File: config.mk
export PLATFORM = asap7
export DESIGN_NAME = rr_arb8_enc
export DESIGN_NICKNAME = d
export VERILOG_FILES = /design/src/rtl/rr_arb8_enc.sv
export SDC_FILE = /design/constraint.sdc
export NUM_CORES = 1
export LEC_CHECK = 0
export BUFFER_PORTS_ARGS = -buffer_cell BUFx2_ASAP7_75t_R
export CAP_MARGIN = 30
export CORE_ASPECT_RATIO = 1.2
export CORE_MARGIN = 1.5
export CORE_UTILIZATION = 55
export CORNER = BC
export DETAILED_ROUTE_END_ITERATION = 8
export PLACE_DENSITY_LB_ADDON = 0.2
export RECOVER_POWER = 100
export SLEW_MARGIN = 20
export SYNTH_ARGS = -nofsm -noshare
export SYNTH_HDL_FRONTEND = slang
export SYNTH_SLANG_ARGS = --single-unit
File: constraint.sdc
# times in ps, capacitances in fF
create_clock -name clk -period 300 [get_ports clk]
set_input_delay 15 -clock clk [delete_from_list [all_inputs] [get_ports clk]]
set_output_delay 15 -clock clk [all_outputs]
set_load 1 [all_outputs]
File: src/rtl/rr_arb8_enc.sv
// Eight-requester round-robin arbiter with hold-time preemption.
// Reports the winner one-hot (gnt) and encoded (gnt_idx); all outputs registered.
module rr_arb8_enc #(
  parameter int unsigned MAX_HOLD = 15
) (
  input  logic       clk,
  input  logic       rst,
  input  logic [7:0] req,
  output logic [7:0] gnt,
  output logic [2:0] gnt_idx,
  output logic       busy,
  output logic       preempt
);

  typedef enum logic {S_IDLE, S_GRANT} state_t;

  localparam logic [7:0] HOLD_LIM = 8'(MAX_HOLD);

  state_t     state_q, state_d;
  logic [2:0] ptr_q, ptr_d;
  logic [2:0] owner_q, owner_d;
  logic [7:0] hold_cnt_q, hold_cnt_d;
  logic [7:0] gnt_q, gnt_d;
  logic [2:0] gnt_idx_q, gnt_idx_d;
  logic       preempt_q, preempt_d;

  logic       sel_found;
  logic [2:0] sel_idx;
  logic [2:0] cand;
  logic       timeout;

  // Rotating priority scan: first set request at ptr, ptr+1, ... (mod 8).
  always_comb begin
    sel_found = 1'b0;
    sel_idx   = '0;
    cand      = '0;
    for (int i = 0; i < 8; i++) begin
      cand = ptr_q + 3'(i);
      if (!sel_found && req[cand]) begin
        sel_found = 1'b1;
        sel_idx   = cand;
      end
    end
  end

  assign timeout = (HOLD_LIM != 8'd0) && (hold_cnt_q >= HOLD_LIM) && ((req & ~gnt_q) != 8'd0);

  always_comb begin
    state_d    = state_q;
    ptr_d      = ptr_q;
    owner_d    = owner_q;
    hold_cnt_d = hold_cnt_q;
    gnt_d      = gnt_q;
    gnt_idx_d  = gnt_idx_q;
    preempt_d  = 1'b0;
    unique case (state_q)
      S_IDLE: begin
        if (sel_found) begin
          gnt_d      = 8'b1 << sel_idx;
          gnt_idx_d  = sel_idx;
          owner_d    = sel_idx;
          hold_cnt_d = 8'd1;
          state_d    = S_GRANT;
        end
      end
      S_GRANT: begin
        if (!req[owner_q] || timeout) begin
          gnt_d     = 8'd0;
          gnt_idx_d = 3'd0;
          ptr_d     = owner_q + 3'd1;
          state_d   = S_IDLE;
          // A simultaneous release wins over the timeout, so no pulse then.
          preempt_d = req[owner_q];
        end else if (hold_cnt_q != 8'hFF) begin
          hold_cnt_d = hold_cnt_q + 8'd1;
        end
      end
      default: state_d = S_IDLE;
    endcase
  end

  always_ff @(posedge clk or posedge rst) begin
    if (rst) begin
      state_q    <= S_IDLE;
      ptr_q      <= 3'd0;
      owner_q    <= 3'd0;
      hold_cnt_q <= 8'd0;
      gnt_q      <= 8'd0;
      gnt_idx_q  <= 3'd0;
      preempt_q  <= 1'b0;
    end else begin
      state_q    <= state_d;
      ptr_q      <= ptr_d;
      owner_q    <= owner_d;
      hold_cnt_q <= hold_cnt_d;
      gnt_q      <= gnt_d;
      gnt_idx_q  <= gnt_idx_d;
      preempt_q  <= preempt_d;
    end
  end

  assign gnt     = gnt_q;
  assign gnt_idx = gnt_idx_q;
  assign busy    = |gnt_q;
  assign preempt = preempt_q;

endmodule
## After elaboration in Yosys (flattened, before gate mapping)

Index checks and enable logic that the tools add are counted.

- $add $sub $neg: 9
- $lt $le $gt $ge: 10
- Eq/ne operators: 5
- Shift operators: 1
- Mux-type cells: 49
- Bitwise logic cells: 3
- Reduce and logical (&&, ||, !) cells: 23

Operators with widths:

| operator | count |
|---|---|
| $mux W8 | 5 |
| $lt A3 B4 Y1 const B | 9 |
| $pmux W8 S2 | 2 |
| $mux W3 | 10 |
| $bmux W1 S3 | 9 |
| $mux W1 | 21 |
| $add A3 B3 Y3 const B | 4 |
| $add A8 B1 Y8 const B | 1 |
| $and A8 B8 Y8 | 1 |
| $ge A8 B4 Y1 const B | 1 |
| $logic_and A1 B1 Y1 | 8 |
| $logic_not A1 Y1 | 8 |
| $ne A8 B8 Y1 const B | 1 |
| $not A8 Y8 | 1 |
| $reduce_bool A8 Y1 | 1 |
| $reduce_or A8 Y1 | 1 |
| $shl A1 B3 Y8 const A | 1 |
| $add A3 B1 Y3 const B | 2 |
| $add A3 B2 Y3 const B | 2 |
| $pmux W3 S2 | 1 |
| $reduce_and A2 Y1 | 3 |
| $ne A2 B1 Y1 const B | 2 |
| $ne A2 B2 Y1 const B | 2 |
| $reduce_and A3 Y1 | 1 |
| other kinds (3) | 3 |

- Register bits after elaboration: 27
- Input bits: 10
- Output and inout bits: 13
- Word-level logic and storage cells: 107

## Longest topological paths before layout

Gate-level depths: netlist (run 1).

- Depth in word-level cells: 27
- Mapped depth: 11
- Depth with buffers taken out: 8

## Worst setup path before layout (run 1)

OpenSTA, ideal clock, no wires.

- Path kind: register to register
- From: reg ptr_q[0]
- To: reg hold_cnt_q[6]
- Library setup time: 14.8 ps
- Arrival: 248.2 ps
- Required time: 285.2 ps
- Setup slack: 37.0 ps
- Cell stages (with the launch flop): 11
- Path buffers: 2
- Period minus slack after synthesis: 263.0 ps
- Cells stage by stage: DFFASRHQNx1 INVx1 BUFx3 OA211x2 OR3x2 AND4x1 AND2x4 AO21x2 BUFx6f NAND2x2 AO221x2

- Longest elaborated chain between the ends: 26
- Elaborated cells on any way between the ends: 47
- Classes of those cells: add/sub (7); eq/ne (1); mux (24); reduce/logical (15)

RTL lines:

| element | RTL line | RTL |
|---|---|---|
| from (decl) | 20 | `logic [2:0] ptr_q, ptr_d;` |
| from (signal assigned) | 93 | `ptr_q <= ptr_d;` |
| parallel branches: the longest is 23 deep, another holds $add A3 B1 Y3 | -- |  |
| $mux W1 (*) | 39 | `if (!sel_found && req[cand]) begin` |
| $ne A2 B2 Y1 (no source line) (*) | -- |  |
| $reduce_and A3 Y1 (no source line) (*) | -- |  |
| to (signal assigned) | 95 | `hold_cnt_q <= hold_cnt_d;` |
| to (decl) | 22 | `logic [7:0] hold_cnt_q, hold_cnt_d;` |

Every way passes the cells marked *. The select of a mux whose other input is x is not followed.
A chain may end at the register's enable or synchronous reset.

## Worst setup path after layout (run 1)

- From: reg ptr_q[1]
- To: reg gnt_q[7], in the netlist gnt[7]

- Longest elaborated chain between the ends: 27
- Elaborated cells on any way between the ends: 58
- Classes of those cells: add/sub (7); eq/ne (1); shift (1); mux (34); reduce/logical (15)

RTL lines:

| element | RTL line | RTL |
|---|---|---|
| parallel branches: the longest is 27 deep, another holds $add A3 B1 Y3 | -- |  |
| to (signal assigned) | 96 | `gnt_q <= gnt_d;` |
| to (decl) | 23 | `logic [7:0] gnt_q, gnt_d;` |

Several ways; the timed one is not identified. The select of a mux whose other input is x is not followed.

==> flow_summary.toml, run 1 <==
[outcome]
status = "finished clean"

[sta]
fmax_ghz = 3.45
post-route-min-period_ps = 289
setup-violations-final = 0
final-max-slew-violation-count = 0
tightestPinTransition_ps = 163
unrepaired_setup_endpoints_after_global_routing = "false"
final_clock_skew_ps = 5.12
final_sum_of_negative_setup_slack_ps = 0
finalHoldViolCount = 0
final.period_utilization = 0.965
max_slew_margin = 0.490

[worst_setup_path]
critical_path.endpoint_type = "register"
required_ps = 325
worstPathMaxFanout = 33
setup.worst_path.class = "register to register"
worstSetupStartpointType = "register"
critical_path_arrival_ps = 315

[grt]
gr-total-overflow = 0
global_route.usage.total = 0.0717
grt_pass1_vias = 2513
grt_first_pass_wirelength_um = 1130
grt_start_max_net_pins = 34

[yosys]
synth_cells = 267
synthArstFlopShare = 1.00
synth-warning-count = 1
post_synth_instance_area_um2 = 33.9
dominantRegCellSynth = "DFFASRHQNx1"
synth-seq-area-share = 0.302
yosys_register_bits = 27
synth.lib_cells_used.distinct = 41
synthesis.area_per_instance_um2 = 0.127

[routing]
viasPerCell = 7.14
dr.pass1.iters = 2
route.antenna.remaining_nets = 0
route.vias.total = 2728
wl_per_cell_um = 1.78
first_iter_violations = 55
total_routed_wirelength_um = 680
drc = 0

[die]
die_width_um = 10.2
floorplan.die_area_um2 = 118
count_of_boundary_i_o_pins = 23
die_h_um = 11.6
coreArea_um2 = 59.7
floorplan.initialDensity = 0.568
rows = 31

[place]
portBuffers = 22
place_congestion = 0.580
place_hpwl_um = 548

[clocking]
cts_buffers = 3
postCtsSetupBuffers = 0
tritoncts_num_sinks = 27
post_cts.resized_instances = 0
clkTransAtPathRegs_ps = 36
root_buffer = "BUFx2"
cts_max_path_buffers = 2
cts_tree = "built"
htreeDepth = 1
clkLatencyLatePin_ps = 39
ctsHoldBuffers = 0

[finish]
layout-drive-gt1-share = 0.306
syn2layout_area_growth_pct = 13.5
layout.nets = 331
num_antenna_cells = 0

[worst_hold_path]
hold_path_class = "input pin to asynchronous set/reset pin"

[flow_run]
max-cap-violations = 0
## layout by cell type (no fill, tap or decap), drive strengths merged, types with 6 or more instances in the layout
| cell type | n |
|---|---|
| INV | 42 |
| BUF | 36 |
| DFFASRHQN | 27 |
| TIEHI | 27 |
| NAND2 | 20 |
| OA211 | 19 |
| OR3 | 19 |
| AO21 | 14 |
| AND2 | 12 |
| NOR2 | 11 |
| AO32 | 11 |
| AND3 | 10 |
| OA21 | 9 |
| AO22 | 7 |
| OAI21 | 7 |
| XNOR2 | 6 |
| AO221 | 6 |
## registers in the layout (all words and copies together), names as in the netlist
register	cells
preempt	1
ptr_q	3
owner_q	3
hold_cnt_q	8
gnt_idx	3
gnt	8
state_q	1
## Yosys cell counts, drive strengths merged, types with 6 or more instances
cell	instances	area, um2
AO32	11	1.28
AND2	12	1.11
NOR2	11	0.962
OR3	19	1.69
BUF	10	1.17
OA211	19	2.22
XNOR2	6	0.962
NAND2	20	1.81
INV	41	1.79
DFFASRHQN	27	10.2
AO21	14	1.24
AO22	7	0.919
OAI21	7	0.816
AND3	10	0.875
OA21	9	0.919
AO221	6	0.904
## per-stage QoR
| stage | utilization | std cells | hold WS, ps | instance area (um2) | worst slack (ps) |
|---|---|---|---|---|---|
| 4_1_cts | 0.641 | 378 | 13.3 | 38.2 | 7.67 |
| 3_5_place_dp | 0.636 | 374 | 42.1 | 37.9 | 13.4 |
| 3_3_place_gp | 0.636 | 374 | 41.4 | 37.9 | 17.8 |
| 6_report | 0.644 | 382 | 10.7 | 38.4 | 10.6 |
| 2_1_floorplan | - | 293 | 39.1 | 35.0 | 37.0 |
| 5_1_grt | 0.644 | 382 | 14.9 | 38.4 | 3.48 |
## layout make-up
class	instances	area, um2
clock inverter	1	0.0875
tap	62	1.81
timing repair buffer	33	2.60
clock buffer	3	0.219
sequential	27	10.2
fill	340	21.2
multi-input combinational	188	20.5
inverter	41	1.79
tie	27	1.18
## worst paths after layout
| path | from | end | slack (ps) | depth (start not counted) |
|---|---|---|---|---|
| setup / recovery | ptr_q[1] | gnt[7] | 11 | 9 |
| hold / removal | rst | gnt[0] | 11 | 2 |
| setup reg to reg | ptr_q[1] | gnt[7] | 11 | 9 |
| hold reg to reg | hold_cnt_q[7] | hold_cnt_q[7] | 42 | 1 |
| max in group asynchronous | rst | hold_cnt_q[2] | 260 | 2 |
| min in group clk | req[6] | preempt | 22 | 5 |
## cell families after synthesis
family,synth area share
AO/OA/AOI/OAI,0.295
XOR/XNOR,0.0379
buffers and inverters,0.0874
flip-flops,0.302
other,0.00129
AND/OR/NAND/NOR,0.276
## worst max-delay path, cell delays in order (launching register included)
cell         delay, ps
DFFASRHQNx1         48
BUFx6f              24
NOR2x1              22
XNOR2x2             28
OR3x1               20
AND4x2              32
AND3x1              26
AND2x2              20
AO211x2             28
AO32x1              21
## metal layers
layer	up-vias	global-route usage	wire, um
M1	1045	-	-
M7	-	0	0
M2	1493	0.161	245
M6	0	0	0
M4	21	0.0185	65
M3	169	0.151	353
M5	0	0.0164	16
Power of run 1 is left out: the tool's default activity adds up to more than one toggle a clock period on the data nets, which glitch-free logic cannot reach.
==> run 2: changes to the inputs <==
- REMOVE_ABC_BUFFERS: not set -> 1
==> run 2 against run 1 <==
Against the previous run:
- register-to-register slack lost 3 ps
- sequential share of layout area about the same
- critical path depth did not move
- clock-buffer cell count unchanged
- maximum frequency fell by 0.89%
- critical path type unchanged
- sequential cell count did not move
- clock skew decreased by 1.0 ps
==> flow_summary.toml, run 2 (synthesis results as in run 1) <==
[place]
place_congestion = 0.547
portBuffers = 22
dp_worst_setup_slack_ps = 16.3
place_hpwl_um = 552
post-place-cells = 372

[die]
rows = 31
floorplan.initialDensity = 0.568
count_of_boundary_i_o_pins = 23
floorplan.die_area_um2 = 118
die_h_um = 11.6
coreArea_um2 = 59.7
die_width_um = 10.2

[clocking]
cts_max_path_buffers = 2
htreeDepth = 1
ctsHoldBuffers = 0
cts_tree = "built"
clkTransAtPathRegs_ps = 37
tritoncts_num_sinks = 27
clkLatencyLatePin_ps = 40
cts_buffers = 3
root_buffer = "BUFx2"

[finish]
num_antenna_cells = 0
post-route-util = 0.645
nFillCells = 339
layout_common_cells = "INVx1, DFFASRHQNx1, TIEHIx1"
sequential_standard_cell_area_um2 = 10.2
final_cells = 381
area_of_the_multi_input_gates_um2 = 20.6
layout.nets = 330
layout-drive-gt1-share = 0.301
mostFrequentLayoutCell = "INVx1"
syn2layout_area_growth_pct = 13.6

[sta]
timing.hold.ws_ps = 10.6
final_clock_skew_ps = 4.08
unrepaired_setup_endpoints_after_global_routing = "false"
post-route-min-period_ps = 292
final-max-slew-violation-count = 0
fmax_ghz = 3.42
max_slew_margin = 0.476
final.period_utilization = 0.974
tightestPinTransition_ps = 168
setup-violations-final = 0
post-route-worst-setup-slack_ps = 7.95
finalHoldViolCount = 0

[grt]
grt_pass1_vias = 2425
grt_first_pass_wirelength_um = 1130
gr-total-overflow = 0
grt_start_max_net_pins = 34
global_route.usage.total = 0.0725

[routing]
total_routed_wirelength_um = 698
viasPerCell = 7.14
wl_per_cell_um = 1.83
dr.pass1.iters = 6
route.antenna.remaining_nets = 0
drc = 0
first_iter_violations = 69
route.vias.total = 2720

[worst_setup_path]
critical_path_arrival_ps = 319
worstPathMaxFanout = 33
critical_path.slowest_cell = "DFFASRHQNx1"
path_cells = "BUFx6f, NOR2x1, XNOR2x2, OR3x1, AND4x1, AND3x1, AND2x2, AO211x2, AO32x1"
setup.worst_path.class = "register to register"
cpPeakStageDelay_ps = 48
path_delay_family = "simple AND/OR/NAND/NOR gates"
required_ps = 327
worstSetupStartpointType = "register"
worst-path-buf-inv = 1
critical_path.endpoint_type = "register"

[flow_run]
max-cap-violations = 0

[outcome]
status = "finished clean"

[worst_hold_path]
hold_path_class = "input pin to asynchronous set/reset pin"
run 2: cell types whose count changed in the layout (fill, tap and decap cells not counted):
cell | previous run | this run
BUFx3 | 8 | 7
AND2x4 | 0 | 1
BUFx6f | 1 | 2
AND4x1 | 4 | 5
AND4x2 | 1 | 0
BUFx2 | 27 | 26
AND2x2 | 12 | 11
run 2: per-stage QoR:
stage	instance area, um2	TNS, ps
2_1_floorplan	33.8	-433
3_3_place_gp	37.8	0
3_5_place_dp	37.8	0
4_1_cts	38.1	0
5_1_grt	38.5	0
6_report	38.5	0
run 2: final cells by class:
type                       instances  area share
multi-input combinational        188       0.534
sequential                        27       0.266
timing repair buffer              32      0.0671
tap                               62      0.0470
inverter                          41      0.0466
tie                               27      0.0307
clock buffer                       3     0.00569
clock inverter                     1     0.00227
run 2: repair_timing:
action | CTS | global route
gates resized for setup | 0 | 0
endpoints found under the setup margin | 0 | 9
setup buffers | 0 | 5
run 2: worst paths after layout:
check | endpoint | start | depth (start not counted) | slack (ps)
setup / recovery | gnt[7] | ptr_q[1] | 9 | 8
hold / removal | gnt_idx[1] | rst | 2 | 11
setup reg to reg | gnt[7] | ptr_q[1] | 9 | 8
hold reg to reg | hold_cnt_q[7] | hold_cnt_q[7] | 1 | 43
max in group asynchronous | ptr_q[1] | rst | 2 | 259
min in group clk | preempt | req[6] | 5 | 20
run 2: metal layers:
layer / vias up / routed length (um) / GRT usage
M7: - / 0 / 0
M5: 0 / 12 / 0.00909
M1: 1043 / - / -
M3: 186 / 370 / 0.157
M6: 0 / 0 / 0
M4: 18 / 74 / 0.0185
M2: 1473 / 240 / 0.164
run 2: worst register-to-register path: cells and delay by family, from the launching register on:
| kind | cells | stage delay (ps) |
|---|---|---|
| flops | 1 | 48 |
| xor+xnor | 1 | 29 |
| buf+inv | 1 | 24 |
| compound gates | 2 | 49 |
| simple gates | 5 | 130 |
Power of run 2 is left out for the same reason.
==> run 3: changes to the inputs <==
- ABC_AREA: not set -> 1
- MAX_ROUTING_LAYER: not set -> M5
==> run 3 against run 2 <==
Against the previous run:
- cell count grew 39%
- maximum frequency down 2.2%
- critical path depth is 7 higher
- clock skew fell by 0.40 ps
- largest cell class unchanged
- synthesized area grew 30%
- worst setup slack worse by 6.4 ps
- sequential share of layout area decreased by 7.5 points
- register-to-register slack lost 6 ps
- hold slack better by 5.6 ps
- non-clock buffer count up 43
==> flow_summary.toml, run 3 <==
[yosys]
synth.lib_cells_used.distinct = 36
synth.area.top_cells = "DFFASRHQNx1, OAI21x1, NAND2x1, NOR2x1, AOI21x1"
synth-warning-count = 1
post_synth_instance_area_um2 = 44.1
synth.cells.most_frequent = "NAND2x1, INVx1, NOR2x1, OAI21x1, DFFASRHQNx1"
synth_top_area_frac = 0.232
synth_top_area_cell = "DFFASRHQNx1"
synthArstFlopShare = 1.00
synth-seq-area-share = 0.232
dominantRegCellSynth = "DFFASRHQNx1"
synth_cells = 364
yosys.cell_count.top_type = "NAND2x1"
yosys_register_bits = 27
synthesis.area_per_instance_um2 = 0.121

[sta]
final.period_utilization = 0.995
setup-violations-final = 0
final_clock_skew_ps = 3.68
post-route-min-period_ps = 298
unrepaired_setup_endpoints_after_global_routing = "true"
fmax_ghz = 3.35
max_slew_margin = 0.477
final_sum_of_negative_setup_slack_ps = 0
tightestPinTransition_ps = 167
finalHoldViolCount = 0
final-max-slew-violation-count = 0

[routing]
route.vias.total = 3297
total_routed_wirelength_um = 895
viasPerCell = 6.24
first_iter_violations = 68
dr.pass1.iters = 3
wl_per_cell_um = 1.70
drc = 0
route.antenna.remaining_nets = 0

[finish]
final_standard_cell_area_without_fillers_um2 = 53.4
mostFrequentLayoutCell = "NAND2x1"
nFillCells = 428
layout_common_cells = "NAND2x1, INVx1, NOR2x1"
num_antenna_cells = 0
syn2layout_area_growth_pct = 21.3
layout.nets = 469
layout-drive-gt1-share = 0.286

[worst_hold_path]
hold_path_class = "input pin to asynchronous set/reset pin"

[place]
place_congestion = 0.629
portBuffers = 22
placed_inst_area_um2 = 50.7
place_hpwl_um = 729

[die]
die_h_um = 12.8
rows = 35
floorplan.die_area_um2 = 143
floorplan.initialDensity = 0.572
count_of_boundary_i_o_pins = 23
coreArea_um2 = 77.1
die_width_um = 11.2

[worst_setup_path]
critical_path_arrival_ps = 323
critical_path.slowest_cell = "DFFASRHQNx1"
worstPathMaxFanout = 6
cpPeakStageDelay_ps = 47
worstSetupStartpointType = "register"
setup.worst_path.class = "register to register"
critical_path.endpoint_type = "register"
path_cells = "BUFx6f, BUFx12f, BUFx6f, NAND2x1, NAND2x1, NAND2x1, AOI21x1, NOR2x2, NAND3x2, NOR3x2, NAND3x2, NOR2x1, NOR2x1, BUFx6f, NAND3x2, OAI21x1"
worst-path-buf-inv = 4
path_delay_family = "simple AND/OR/NAND/NOR gates"
required_ps = 325

[clocking]
cts_max_path_buffers = 2
root_buffer = "BUFx2"
cts_tree = "built"
tritoncts_num_sinks = 27
ctsHoldBuffers = 0
htreeDepth = 1
cts_buffers = 3
clkTransAtPathRegs_ps = 32
clkLatencyLatePin_ps = 38

[grt]
grt_start_max_net_pins = 28
global_route.usage.total = 0.0989
gr-total-overflow = 0
grt_pass1_vias = 3078
grt_first_pass_wirelength_um = 1430

[outcome]
status = "finished clean"

[flow_run]
max-cap-violations = 0
==> run 3: cell types whose count changed in the layout (fill, tap and decap cells not counted), moves of 6 or more <==
| cell | change |
|---|---|
| NAND3x1 | +9 |
| AO32x1 | -11 |
| OA211x2 | -18 |
| BUFx6f | +7 |
| AOI21x1 | +20 |
| INVx1 | +11 |
| OAI21x1 | +40 |
| BUFx3 | +35 |
| NAND2x2 | +6 |
| NOR2x2 | +6 |
| OR3x1 | -16 |
| NAND2x1 | +38 |
| NOR2x1 | +38 |
| AO21x1 | -6 |
==> run 3: timing repair <==
action,CTS,global route
setup endpoints to repair,11,21
gates cloned,0,1
setup buffers,4,13
resized for setup,6,9
pin swaps,4,19
==> run 3: layout make-up <==
class                      count  area [um2]  share of cell area
clock buffer                   4       0.292             0.00546
tie                           27        1.18              0.0221
sequential                    27        10.2               0.192
timing repair buffer          75        7.12               0.133
multi-input combinational    268        29.9               0.560
tap                           70        2.04              0.0382
inverter                      57        2.64              0.0494
==> run 3: layer usage <==
metal | vias to the layer above | GRT usage | wire [um]
M7 | - | - | 0
M6 | 0 | - | 0
M5 | 0 | 0.0132 | 18
M4 | 20 | 0.00904 | 62
M3 | 155 | 0.179 | 510
M2 | 1795 | 0.161 | 304
M1 | 1327 | - | -
==> run 3: through the flow <==
step,std cells,hold slack [ps],setup slack (ps),utilization
floorplan,379,37.0,-108,-
global placement,506,37.8,-0.988,0.658
detailed placement,506,38.1,-1.63,0.658
CTS,514,16.6,2.01,0.672
global route,528,18.5,-10.0,0.693
finish,528,16.2,1.50,0.693
==> run 3: worst paths after layout <==
check	from	endpoint	slack (ps)	cells past startpoint
setup / recovery	ptr_q[0]	gnt[1]	2	16
hold / removal	rst	state_q	16	2
setup reg to reg	ptr_q[0]	gnt[1]	2	16
hold reg to reg	gnt_idx[2]	gnt_idx[2]	39	1
max in group asynchronous	rst	hold_cnt_q[5]	258	2
min in group clk	req[4]	preempt	25	4
==> run 3: worst reg2reg max path: cells and delay by family, from the launching register on <==
kind | cells | stage delay (ps)
AO/OA/AOI/OAI | 2 | 28
buffers and inverters | 4 | 65
flip-flops | 1 | 47
AND/OR/NAND/NOR | 10 | 146
==> run 3: cells by family after synthesis <==
family,Yosys count,synth area share
other,1,0.000993
xor gates and xnor gates,7,0.0255
buffers and inverters,68,0.0940
DFF,27,0.232
and+or+nand+nor,164,0.393
AOI/OAI and AO/OA,97,0.254
Power of run 3 is left out for the same reason.
